==> src/rtl/eth_pkg.sv <==
// Shared definitions for the Ethernet transmit path: arbiter states,
// the MAC byte-stream width and the arbitration policy selectors.
package eth_pkg;

    typedef enum logic [1:0] {
        IDLE = 2'd0,
        GNT0 = 2'd1,
        GNT1 = 2'd2
    } arb_state_e;

    localparam int ETH_DATA_W  = 8;
    localparam int PRIO_RR     = 0;
    localparam int PRIO_STRICT = 1;

endpackage

==> src/rtl/axis_skid_buf.sv <==
// Two-entry registered AXI-Stream buffer. Output comes straight from flops,
// and s_ready depends only on the occupancy register.
module axis_skid_buf #(
    parameter int W = 9
) (
    input  logic         aclk,
    input  logic         aresetn,
    input  logic [W-1:0] s_data,
    input  logic         s_valid,
    output logic         s_ready,
    output logic [W-1:0] m_data,
    output logic         m_valid,
    input  logic         m_ready
);

    logic [W-1:0] d0_q, d0_d;
    logic [W-1:0] d1_q, d1_d;
    logic [1:0]   cnt_q, cnt_d;
    logic         push;
    logic         pop;

    assign s_ready = (cnt_q != 2'd2);
    assign m_valid = (cnt_q != 2'd0);
    assign m_data  = d0_q;
    assign push    = s_valid & s_ready;
    assign pop     = m_valid & m_ready;

    // Occupancy and entry update; d0 is only rewritten when empty or popping.
    always_comb begin
        d0_d  = d0_q;
        d1_d  = d1_q;
        cnt_d = cnt_q;
        case (cnt_q)
            2'd0: begin
                if (push) begin
                    d0_d  = s_data;
                    cnt_d = 2'd1;
                end else begin
                    cnt_d = 2'd0;
                end
            end
            2'd1: begin
                if (push && pop) begin
                    d0_d = s_data;
                end else if (push) begin
                    d1_d  = s_data;
                    cnt_d = 2'd2;
                end else if (pop) begin
                    cnt_d = 2'd0;
                end else begin
                    cnt_d = 2'd1;
                end
            end
            2'd2: begin
                if (pop) begin
                    d0_d  = d1_q;
                    cnt_d = 2'd1;
                end else begin
                    cnt_d = 2'd2;
                end
            end
            default: cnt_d = 2'd0;
        endcase
    end

    // Buffer registers with synchronous clear.
    always_ff @(posedge aclk) begin
        if (!aresetn) begin
            d0_q  <= {W{1'b0}};
            d1_q  <= {W{1'b0}};
            cnt_q <= 2'd0;
        end else begin
            d0_q  <= d0_d;
            d1_q  <= d1_d;
            cnt_q <= cnt_d;
        end
    end

endmodule

==> src/rtl/eth_tx_arb.sv <==
// Packet-level 2:1 AXI-Stream arbiter for the MAC transmit port: science (s0)
// and housekeeping (s1) streams, grant held for a whole packet.
module eth_tx_arb
    import eth_pkg::*;
#(
    parameter int DATA_W   = ETH_DATA_W,
    parameter int PRIORITY = PRIO_RR,
    parameter int CNT_W    = 16
) (
    input  logic              aclk,
    input  logic              aresetn,
    input  logic [DATA_W-1:0] s0_tdata,
    input  logic              s0_tvalid,
    input  logic              s0_tlast,
    output logic              s0_tready,
    input  logic [DATA_W-1:0] s1_tdata,
    input  logic              s1_tvalid,
    input  logic              s1_tlast,
    output logic              s1_tready,
    output logic [DATA_W-1:0] m_tdata,
    output logic              m_tvalid,
    output logic              m_tlast,
    input  logic              m_tready,
    output logic [CNT_W-1:0]  pkt_cnt0,
    output logic [CNT_W-1:0]  pkt_cnt1,
    output logic              busy
);

    arb_state_e         state_q, state_d;
    logic               rr_q, rr_d;
    logic [CNT_W-1:0]   cnt0_q, cnt0_d;
    logic [CNT_W-1:0]   cnt1_q, cnt1_d;
    logic               skid_ready;
    logic               in_valid;
    logic [DATA_W:0]    in_data;
    logic [DATA_W:0]    out_data;
    logic               acc0;
    logic               acc1;

    // Both readies are products of flops only, so m_tready never reaches them.
    assign s0_tready = (state_q == GNT0) & skid_ready;
    assign s1_tready = (state_q == GNT1) & skid_ready;
    assign acc0      = s0_tvalid & s0_tready;
    assign acc1      = s1_tvalid & s1_tready;
    assign busy      = (state_q != IDLE);
    assign pkt_cnt0  = cnt0_q;
    assign pkt_cnt1  = cnt1_q;
    assign m_tdata   = out_data[DATA_W-1:0];
    assign m_tlast   = out_data[DATA_W];

    // Steer the granted source into the buffer.
    always_comb begin
        in_valid = 1'b0;
        in_data  = {(DATA_W+1){1'b0}};
        case (state_q)
            GNT0: begin
                in_valid = s0_tvalid;
                in_data  = {s0_tlast, s0_tdata};
            end
            GNT1: begin
                in_valid = s1_tvalid;
                in_data  = {s1_tlast, s1_tdata};
            end
            default: begin
                in_valid = 1'b0;
                in_data  = {(DATA_W+1){1'b0}};
            end
        endcase
    end

    // Arbitration: decide only in IDLE, release on the accepted tlast beat.
    always_comb begin
        state_d = state_q;
        rr_d    = rr_q;
        cnt0_d  = cnt0_q;
        cnt1_d  = cnt1_q;
        case (state_q)
            IDLE: begin
                if (s0_tvalid && s1_tvalid) begin
                    if (PRIORITY == PRIO_STRICT) begin
                        state_d = GNT0;
                    end else begin
                        state_d = rr_q ? GNT1 : GNT0;
                    end
                end else if (s0_tvalid) begin
                    state_d = GNT0;
                end else if (s1_tvalid) begin
                    state_d = GNT1;
                end else begin
                    state_d = IDLE;
                end
            end
            GNT0: begin
                if (acc0 && s0_tlast) begin
                    state_d = IDLE;
                    rr_d    = 1'b1;
                    cnt0_d  = cnt0_q + CNT_W'(1);
                end else begin
                    state_d = GNT0;
                end
            end
            GNT1: begin
                if (acc1 && s1_tlast) begin
                    state_d = IDLE;
                    rr_d    = 1'b0;
                    cnt1_d  = cnt1_q + CNT_W'(1);
                end else begin
                    state_d = GNT1;
                end
            end
            default: state_d = IDLE;
        endcase
    end

    // Arbiter state, round-robin pointer and packet counters.
    always_ff @(posedge aclk) begin
        if (!aresetn) begin
            state_q <= IDLE;
            rr_q    <= 1'b0;
            cnt0_q  <= {CNT_W{1'b0}};
            cnt1_q  <= {CNT_W{1'b0}};
        end else begin
            state_q <= state_d;
            rr_q    <= rr_d;
            cnt0_q  <= cnt0_d;
            cnt1_q  <= cnt1_d;
        end
    end

    axis_skid_buf #(
        .W (DATA_W + 1)
    ) u_skid (
        .aclk    (aclk),
        .aresetn (aresetn),
        .s_data  (in_data),
        .s_valid (in_valid),
        .s_ready (skid_ready),
        .m_data  (out_data),
        .m_valid (m_tvalid),
        .m_ready (m_tready)
    );

endmodule
==> config.mk <==
export PLATFORM = asap7
export DESIGN_NAME = eth_tx_arb
export DESIGN_NICKNAME = d
export VERILOG_FILES = /design/src/rtl/eth_pkg.sv /design/src/rtl/axis_skid_buf.sv /design/src/rtl/eth_tx_arb.sv
export SDC_FILE = /design/constraint.sdc
export NUM_CORES = 1
export LEC_CHECK = 0
export BUFFER_PORTS_ARGS = -buffer_cell BUFx2_ASAP7_75t_R
export CAP_MARGIN = 5
export CORE_AREA = 3 3 13.2 10.4
export CORNER = TC
export DETAILED_ROUTE_END_ITERATION = 12
export DIE_AREA = 0 0 16.2 13.4
export PLACE_DENSITY = 0.95
export SYNTH_ARGS = -nofsm -noshare
export SYNTH_HDL_FRONTEND = slang
export SYNTH_SLANG_ARGS = --single-unit
==> constraint.sdc <==
# times in ps, capacitances in fF
create_clock -name aclk -period 650 [get_ports aclk]
set_input_delay 97.5 -clock aclk [delete_from_list [all_inputs] [get_ports aclk]]
set_output_delay 97.5 -clock aclk [all_outputs]
set_load 2 [all_outputs]
; ---- Word-level counts from Yosys, hierarchy flattened
; Index checks and enable logic that the tools add are counted.
[word_totals]
out_inout_bits = 45
wordCells = 64
reg_bits = 55
input_bits = 23
[classes]
mux = 22
n_reduce_logical = 15
n_bitwise = 7
n_addsub = 2
n_eq_ne = 11
[op_table]
columns = cell, n
row1 = "16-bit by 1-bit adder with 16-bit output, second input constant", 2
row2 = 9-bit two-way mux, 3
row3 = 9-bit one-hot mux with 3 select lines, 1
row4 = 9-bit one-hot mux with 2 select lines, 1
row5 = 2-bit two-way mux, 8
row6 = 2-bit one-hot mux with 3 select lines, 2
row7 = "2-bit by 1-bit != test with 1-bit output, second input constant", 5
row8 = 1-bit AND, 6
row9 = 3-bit AND reduction, 2
row10 = 2-bit nonzero test, 3
row11 = 1-bit two-way mux, 5
row12 = "2-bit by 1-bit == test with 1-bit output, second input constant", 2
row13 = "2-bit == test, second input constant", 2
row14 = 1-bit logical AND, 4
row15 = 2-bit logical NOT, 2
row16 = "2-bit != test, second input constant", 2
row17 = 1-bit one-hot mux with 2 select lines, 2
row18 = 2-bit AND reduction, 2
row19 = 4-bit AND reduction, 1
row20 = 3-bit nonzero test, 1
row21 = 1-bit inverter, 1

; ---- Logic depth before layout (Yosys ltp)
; Gate-level depths: netlist of the first run.
[depth]
depth_word = 6
depth_mapped = 8
mapped_depth_nobuf = 5

; ---- Modules after synthesis
; From an unflattened synthesis of the first run, not the netlist that was laid out.
[unflattened]
cells_unflattened = 323
area_unflattened_um2 = 40.503
[modules_own_cells]
columns = module, seq_area_each_um2, n_inst, area_each_um2, cells_per_inst
row1 = eth_tx_arb, 10.206, 1, 26.040, 206
row2 = axis_skid_buf, 5.832, 1, 14.463, 117

; ---- Worst setup path after synthesis of the first run
; No wires, ideal clock.
[synth_timing]
path_type = input port to flip-flop
startpoint = in s1_tvalid
endpoint = reg cnt1_q[4], in the netlist pkt_cnt1[4]
setup_ps = 17.2
t_required_ps = 632.8
n_path_buf = 1
arrival_ps = 281.5
path_slack_ps = 351.3
stages = 6
path_cell_list = INVx1 > OR3x1 > OR5x1 > BUFx2 > XNOR2x2 > AND2x2
[synth_between]
elab_chain_len = 3
[synth_rtl]
columns = item, line_no
row1 = start: declaration, eth_tx_arb.sv:17  ; input logic s1_tvalid,
row2 = 1-bit AND, eth_tx_arb.sv:44  ; assign acc1 = s1_tvalid & s1_tready;
row3 = 1-bit logical AND, eth_tx_arb.sv:103  ; if (acc1 && s1_tlast) begin
row4 = 2-bit AND reduction (no source line), -
row5 = end signal: assignment, eth_tx_arb.sv:121  ; cnt1_q <= {CNT_W{1'b0}};
row6 = end signal: assignment, eth_tx_arb.sv:126  ; cnt1_q <= cnt1_d;
row7 = end: declaration, eth_tx_arb.sv:32  ; logic [CNT_W-1:0] cnt1_q, cnt1_d;
; No other way between the ends.
; A chain may end at the register's enable or synchronous reset.

; ---- Final worst setup path of the first run
[layout_timing]
startpoint = reg u_skid.cnt_q[1]
endpoint = out s0_tready
[layout_between]
elab_chain_len = 2
[layout_rtl]
columns = item, line_no
row1 = start: declaration, axis_skid_buf.sv:18  ; logic [1:0] cnt_q, cnt_d;
row2 = start signal: assignment, axis_skid_buf.sv:75  ; cnt_q <= cnt_d;
row3 = 2-bit != test, axis_skid_buf.sv:22  ; assign s_ready = (cnt_q != 2'd2);
row4 = 1-bit AND, eth_tx_arb.sv:41  ; assign s0_tready = (state_q == GNT0) & skid_ready;
row5 = end: declaration, eth_tx_arb.sv:15  ; output logic s0_tready,
; No other way between the ends.

==> impl_metrics.yaml, run 1 <==
yosys:
  yosysSeqAreaShare: 0.381
  synth_area_leaders: "DFFHQNx1 (38%), NAND2x1 (6.9%), AND3x1 (6.7%)"
  synth_simple_gate_area_share: 0.302
  synth_compound_area_frac: 0.198
  synthDistinctLibCells: 27
  synth_top_area_share: 0.381
  ys_seq_elements: 55
  synth_comb_area_leader: "simple AND/OR/NAND/NOR gates"
  synthXorXnorAreaFrac: 0.0267
  syn_inst: 338
  yosysTopAreaCell: "DFFHQNx1"
  ys_warn_count: 1
  synth_adder_area_share: 0.00312
  avgSynthCellArea_um2: 0.124
  synth.cell_area_um2: 42.0
  postSynthNetCount: 361
setup_path:
  setup.worst_path.start_class: "flip-flop"
  critical_path.cell_chain: "INVx1 -> AO211x2 -> INVx1 -> BUFx2"
  rr_worst_depth: 5
  arrival_ps: 265
  critPathMaxStageDelay_ps: 78
  end_kind: "output port"
  path_buf_inv: 3
  cp_slowest_cell: "DFFHQNx1"
  reg2reg_from: "state_q[0]"
  critical_path_required_ps: 553
  critPathMaxFanout: 11
  r2r-end: "u_skid.m_data[8]"
  reg2reg_slack_ps: 318
  path_common_cell: "INVx1"
  crit_start: "u_skid.cnt_q[1]"
  worstSetupPathType: "flip-flop to output port"
  crit_family: "flip-flops"
placed_design:
  dp_hpwl_um: 739
  placed_cells: 437
  port-buffer-count: 67
  place_congestion: 0.559
final_layout:
  fin_cells: 445
  nNetsFinal: 415
  drive_gt1_frac: 0.328
  fill_cells: 400
  area_growth_pct: 14.3
  antenna_cells: 0
hold_path:
  min_path_cells: 1
  min_path_type: "flip-flop to flip-flop"
  holdPathEnd: "pkt_cnt1[6]"
  holdCritStartpoint: "pkt_cnt1[6]"
routing:
  drc: 0
  totalWireLength_um: 942
  ant_nets: 0
  firstDrtPassIters: 4
  drt-wirelength-per-cell_um: 2.12
  vias: 3231
  via_per_inst: 7.26
  drt-initial-drc-count: 63
clock_tree:
  insertion_delay_ps: 59
  hold_buffers: 0
  root_buffer: "BUFx2"
  cts_tree: "built"
  cts_resized: 0
  cts_buffer_depth: 2
  numCtsBuffers: 5
  clkTransAtPathRegs_ps: 47
  clock-sinks: 55
  postCtsSetupBuffers: 0
  ctsHtreeMaxLevel: 2
sta:
  min_period_over_period: 0.558
  slew_headroom: 0.354
  setup_tns_ps: 0
  rsz0062_at_grt: "no"
  tightest_slew_ps: 207
  hold_viol: 0
  max_freq_mhz: 2760
  min_period_ps: 363
  final_max_slew_viol_count: 0
  setup_viol: 0
  clock-skew-final_ps: 6.11
floorplanning:
  dieArea_um2: 217
  coreArea_um2: 71.3
  fp.dieW_um: 16.2
  initial_core_util: 0.590
  die-height_um: 13.4
  row_count: 26
  ios: 68
grt:
  overflow: 0
  grt_pass1_vias: 2950
  grt_max_degree: 58
  grtUsageTotal: 0.0508
  grt_pass1_wl_um: 1440
flow_run:
  drv_cap: 0
pwr:
  p_leak_nw: 45.3
  p_per_area_mw_per_mm2: 3920
  peakVddDrop_uv: 2120
  p_total_w: 0.000189
run_status:
  status: "completed"
worst max-delay path by stage:
stage                                  end  slack, ps  depth (start not counted)
after floorplan                pkt_cnt1[4]        351                          6
after CTS                        s0_tready        288                          4
after detailed placement  u_skid.m_data[8]        314                          5
after global placement         pkt_cnt1[4]        318                          6
final                            s0_tready        287                          4
after global routing             s0_tready        276                          4
cells in the mapped netlist (all sizes together):
library cell,count
AND3,32
OAI21,11
OR2,8
NOR3,2
NAND2,33
DFFHQN,55
OR4,9
OA21,15
BUF,20
OA211,3
AND5,1
INV,52
AND2,13
AOI21,10
NOR2,1
OR3,19
AOI221,1
AND4,12
AO211,3
OR5,7
AO21,5
MAJ,1
AO221,18
XNOR2,7
routing by layer:
metal	wire (µm)	vias to the layer above	global-route usage	share of wire
M6	0	0	0	0
M1	-	1279	-	-
M2	335	1656	0.111	0.36
M7	0	-	0	0
M4	136	51	0.0289	0.14
M5	66	0	0.0217	0.070
M3	404	245	0.0875	0.43
state kept, by name, summed over array words and instances, names as in the netlist:
register / count
u_skid.d1_q: 9
rr_q: 1
u_skid.cnt_q: 2
pkt_cnt1: 16
pkt_cnt0: 16
u_skid.m_data: 9
state_q: 2
stage by stage:
step	instance area, µm²	hold WS [ps]	util	worst slack [ps]
4_1_cts	48.1	58.0	0.675	288
3_3_place_gp	47.0	57.1	0.659	318
6_report	48.1	57.5	0.675	287
5_1_grt	48.1	61.3	0.675	276
2_1_floorplan	42.0	54.6	-	351
3_5_place_dp	47.0	59.1	0.659	314
power by group:
group	internal (W)	switching, W	total (W)
registers	0.000102	0.00000220	0.000104
clock network	0.0000310	0.0000314	0.0000625
logic	0.00000936	0.0000128	0.0000222
placed cells by master, fill, tap and decap left out:
cell and instances:
OR2x2 8, OAI21x1 11, NAND2x1 33, AOI221x1 1
AO211x2 3, OR4x2 2, OA21x2 15, OR3x1 18
OR3x2 1, AO221x1 18, MAJx2 1, AO21x2 1
NOR3x1 2, AND5x1 1, AND3x1 32, AO21x1 4
AND4x1 12, AND2x2 13, BUFx24 1, NOR2x1 1
OR4x1 7, BUFx10 1, INVx1 52, XNOR2x2 7
OR5x1 7, DFFHQNx1 55, BUFx2 73, AOI21x1 10
OA211x2 3
area by class of cell:
type | instances | area (µm²) | area share
Clock buffer | 8 | 1.08 | 0.0224
Inverter | 52 | 2.27 | 0.0473
Multi-Input combinational cell | 211 | 22.3 | 0.463
Sequential cell | 55 | 16.0 | 0.334
Tap cell | 52 | 1.52 | 0.0315
Timing Repair Buffer | 67 | 4.88 | 0.102
kinds of logic after synthesis:
family                     Yosys count
and+or+nand+nor                    137
buffers and inverters               72
AOI/OAI and AO/OA                   66
DFF                                 55
xor gates and xnor gates             7
adders and majority gates            1
Power figures use the tool's default switching activity.
==> inputs of run 2 (changes only) <==
CORE_AREA = 3 3 13.5 10.6   (was 3 3 13.2 10.4)
DIE_AREA = 0 0 16.5 13.6   (was 0 0 16.2 13.4)
PLACE_DENSITY = 0.91   (was 0.95)
clock period = 360 ps   (was 650 ps; I/O delays follow)
==> run 2 against run 1 <==
- non-clock buffer count is 2 higher
- die area up 3.4%
- wire length is 2.4% lower
- clock-buffer cell count shrank 2
- utilization decreased by 4.9 points
- flip-flop and latch count unchanged
- worst hold slack got worse by 35 ps
- design area shrank 0.55%
==> impl_metrics.yaml, run 2 (synthesized netlist as in run 1, its figures left out) <==
run_status:
  status: "completed"
final_layout:
  layout_commonest_cell: "BUFx2"
  layout_common_cells: "BUFx2 (73), DFFHQNx1 (55), INVx1 (52)"
  final_util: 0.626
  fin_cells: 449
  antenna_cells: 0
  fill_cells: 400
  area_growth_pct: 13.7
  nNetsFinal: 417
  drive_gt1_frac: 0.332
routing:
  drt-wirelength-per-cell_um: 2.05
  drc: 0
  ant_nets: 0
  via_per_inst: 7.14
  firstDrtPassIters: 4
  totalWireLength_um: 919
  vias: 3204
  drt-initial-drc-count: 90
sta:
  whs_ps: 22.4
  rsz0062_at_grt: "no"
  min_period_ps: 318
  setup_tns_ps: 0
  final_max_slew_viol_count: 0
  slew_headroom: 0.577
  setup_viol: 0
  tightest_slew_ps: 136
  min_period_over_period: 0.884
  clock-skew-final_ps: 7.50
  max_freq_mhz: 3140
  hold_viol: 0
clock_tree:
  numCtsBuffers: 5
  clock-sinks: 55
  insertion_delay_ps: 60
  cts_buffer_depth: 2
  hold_buffers: 0
  clkTransAtPathRegs_ps: 47
  cts_resized: 0
  cts_tree: "built"
  ctsHtreeMaxLevel: 2
  postCtsSetupBuffers: 0
  root_buffer: "BUFx2"
pwr:
  peakVddDrop_uv: 3270
  p_per_area_mw_per_mm2: 6360
  p_leak_nw: 44.7
grt:
  grt_pass1_vias: 2831
  grtUsageTotal: 0.0479
  grt_max_degree: 39
  grt_pass1_wl_um: 1410
  overflow: 0
placed_design:
  port-buffer-count: 67
  placed_cells: 441
  dp_hpwl_um: 716
  place_congestion: 0.557
setup_path:
  critical_path.cell_chain: "INVx1 -> AO211x2 -> INVx1 -> BUFx2"
  cp_slowest_cell: "DFFHQNx1"
  crit_start: "u_skid.cnt_q[1]"
  critical_path_required_ps: 306
  arrival_ps: 264
  critPathMaxFanout: 11
  worstSetupPathType: "flip-flop to output port"
  path_buf_inv: 3
  end_kind: "output port"
  critPathMaxStageDelay_ps: 78
  path_common_cell: "INVx1"
  crit_family: "flip-flops"
  reg2reg_from: "pkt_cnt1[5]"
  setup.worst_path.start_class: "flip-flop"
floorplanning:
  row_count: 27
  coreArea_um2: 76.4
  initial_core_util: 0.551
  fp.dieW_um: 16.5
  ios: 68
  die-height_um: 13.6
  dieArea_um2: 224
hold_path:
  min_path_type: "primary input to flip-flop"
  holdCritStartpoint: "m_tready"
flow_run:
  drv_cap: 0
run 2: tightest hold or removal path: cells and delay by family:
kind	cells	cell delay [ps]
and+or+nand+nor	1	17
buffers and inverters	2	30
run 2: path summary, 6_finish.rpt:
kind                                        end  slack [ps]  cells after the start
worst min register to register      pkt_cnt1[6]          57                      1
worst min-delay path            u_skid.cnt_q[1]          22                      3
worst max-delay path                  s0_tready          42                      4
worst max register to register     pkt_cnt1[15]          45                      5
run 2: stage by stage:
step	setup slack [ps]	cell area [µm²]	power, W
detailed placement	51.8	47.2	0.000236
floorplan	63.2	42.0	0.000227
global placement	57.9	47.2	0.000236
CTS	42.1	47.8	0.000305
finish	41.7	47.8	0.000304
global route	27.6	47.8	0.000313
run 2: cell type report:
| cell class | instances | area [µm²] | share of cell area |
|---|---|---|---|
| Multi-Input combinational cell | 211 | 22.3 | 0.466 |
| Tap cell | 54 | 1.57 | 0.0329 |
| Inverter | 52 | 2.27 | 0.0476 |
| Sequential cell | 55 | 16.0 | 0.335 |
| Clock buffer | 6 | 0.437 | 0.00915 |
| Timing Repair Buffer | 69 | 5.06 | 0.106 |
| Clock inverter | 2 | 0.146 | 0.00305 |
run 2: report_power, final:
| group | switching (W) | internal [W] |
|---|---|---|
| clock | 0.0000569 | 0.0000194 |
| sequential | 0.00000390 | 0.000183 |
| combinational | 0.0000229 | 0.0000174 |
| total | 0.0000837 | 0.000220 |
run 2: per-layer routing:
layer | global-route usage | wire, µm | vias up
M1 | - | - | 1283
M2 | 0.106 | 342 | 1656
M3 | 0.0797 | 376 | 210
M4 | 0.0269 | 121 | 51
M5 | 0.0237 | 75 | 2
M6 | 0 | 0 | 2
M7 | 0 | 2 | -
==> inputs of run 3 (changes only) <==
CORE_AREA = 3 3 9.3 15.6   (was 3 3 13.5 10.6)
DIE_AREA = 0 0 12.3 18.6   (was 0 0 16.5 13.6)
PLACE_DENSITY = 0.9   (was 0.91)
RECOVER_POWER = 25   (was unset)
REMOVE_ABC_BUFFERS = 1   (was unset)
==> run 3 against run 2 <==
- clock power increased by 9.7%
- sequential power about the same
- worst hold slack improved by 1.1 ps
- register-to-register slack about the same
- design area increased by 2.3%
- non-clock buffer count unchanged
- critical path type is now flip-flop to flip-flop
- power increased by 2.8%
- flip-flop and latch count unchanged
==> impl_metrics.yaml, run 3 (synthesized netlist as in run 1, its figures left out) <==
setup_path:
  critPathMaxFanout: 6
  arrival_ps: 372
  reg2reg_slack_ps: 46
  setup.worst_path.start_class: "flip-flop"
  critical_path.cell_chain: "OR3x1 -> OR5x1 -> OR3x2 -> OR5x1 -> AO21x2"
  path_buf_inv: 0
  path_common_cell: "OR5x1"
  cp_slowest_cell: "DFFHQNx1"
  worstSetupPathType: "flip-flop to flip-flop"
  critical_path_required_ps: 418
  crit_family: "simple AND/OR/NAND/NOR gates"
  critPathMaxStageDelay_ps: 71
  end_kind: "flip-flop"
final_layout:
  area_growth_pct: 16.4
  nNetsFinal: 417
  layout_commonest_cell: "BUFx2"
  layout_common_cells: "BUFx2 (68), DFFHQNx1 (55), INVx1 (52)"
  drive_gt1_frac: 0.330
  antenna_cells: 0
  final_util: 0.643
  fin_cells: 484
sta:
  slew_headroom: 0.567
  hold_viol: 0
  max_freq_mhz: 3180
  rsz0062_at_grt: "no"
  min_period_over_period: 0.873
  setup_viol: 0
  whs_ps: 23.5
  setup_tns_ps: 0
  clock-skew-final_ps: 4.33
  final_max_slew_viol_count: 0
  min_period_ps: 314
  tightest_slew_ps: 139
clock_tree:
  clock-sinks: 55
  numCtsBuffers: 5
  clkTransAtPathRegs_ps: 29
  cts_tree: "built"
  postCtsSetupBuffers: 0
  insertion_delay_ps: 60
  root_buffer: "BUFx4"
  hold_buffers: 0
  cts_resized: 0
  cts_buffer_depth: 2
  ctsHtreeMaxLevel: 2
routing:
  wl_m3_um: 477
  top_layer: "M5"
  drt-wirelength-per-cell_um: 1.96
  ant_nets: 0
  drt-initial-drc-count: 132
  drc: 0
  totalWireLength_um: 951
  firstDrtPassIters: 4
  wl_m2_um: 304
  wl_m4_um: 112
  vias: 3194
  via_per_inst: 6.60
grt:
  grtUsageTotal: 0.0494
  grt_max_degree: 37
  overflow: 0
  grt_pass1_wl_um: 1480
  grt_pass1_vias: 3096
floorplanning:
  row_count: 45
  coreArea_um2: 76.1
  ios: 68
  dieArea_um2: 229
  initial_core_util: 0.552
  fp.dieW_um: 12.3
  die-height_um: 18.6
pwr:
  p_per_area_mw_per_mm2: 6390
  peakVddDrop_uv: 1840
  p_leak_nw: 44.9
placed_design:
  place_congestion: 0.518
  port-buffer-count: 67
  dp_hpwl_um: 748
  placed_cells: 477
hold_path:
  min_path_type: "primary input to flip-flop"
run_status:
  status: "completed"
flow_run:
  drv_cap: 0
==> run 3: worst paths after layout <==
| path | start | to | cells past startpoint |
|---|---|---|---|
| worst max register to register | pkt_cnt1[5] | pkt_cnt1[15] | 5 |
| worst max-delay path | pkt_cnt1[5] | pkt_cnt1[15] | 5 |
| worst min register to register | pkt_cnt1[6] | pkt_cnt1[6] | 1 |
| worst min-delay path | m_tready | u_skid.cnt_q[1] | 3 |
==> run 3: power breakdown <==
group	internal, W	total (W)	switching [W]
Combinational	0.0000174	0.0000407	0.0000232
Sequential	0.000184	0.000188	0.00000402
Clock	0.0000293	0.0000838	0.0000545
==> run 3: area by class of cell <==
| type | instances | area, µm² |
|---|---|---|
| Fill cell | 404 | 27.2 |
| Multi-Input combinational cell | 211 | 22.3 |
| Sequential cell | 55 | 16.0 |
| Timing Repair Buffer | 69 | 5.06 |
| Tap cell | 90 | 2.62 |
| Inverter | 52 | 2.27 |
| Clock buffer | 6 | 0.583 |
| Clock inverter | 1 | 0.0729 |
==> run 3: routing by layer <==
metal | up-vias | global-route usage
M4 | 47 | 0.0264
M2 | 1680 | 0.0898
M6 | 0 | 0
M3 | 185 | 0.103
M1 | 1282 | -
M7 | - | 0
M5 | 0 | 0.0215
==> run 3: worst register-to-register path: cells and delay by family (launching register included) <==
kind / cells / stage delay [ps]
compound gates: 1 / 28
flops: 1 / 71
simple gates: 4 / 215
==> run 3: per-stage QoR <==
| stage | setup WS (ps) | area [µm²] | power [W] |
|---|---|---|---|
| after floorplan | 63.1 | 40.6 | 0.000221 |
| after global routing | 36.9 | 48.9 | 0.000320 |
| after detailed placement | 51.3 | 48.3 | 0.000237 |
| after global placement | 55.2 | 48.3 | 0.000236 |
| after CTS | 47.0 | 48.9 | 0.000313 |
| final | 45.8 | 48.9 | 0.000313 |
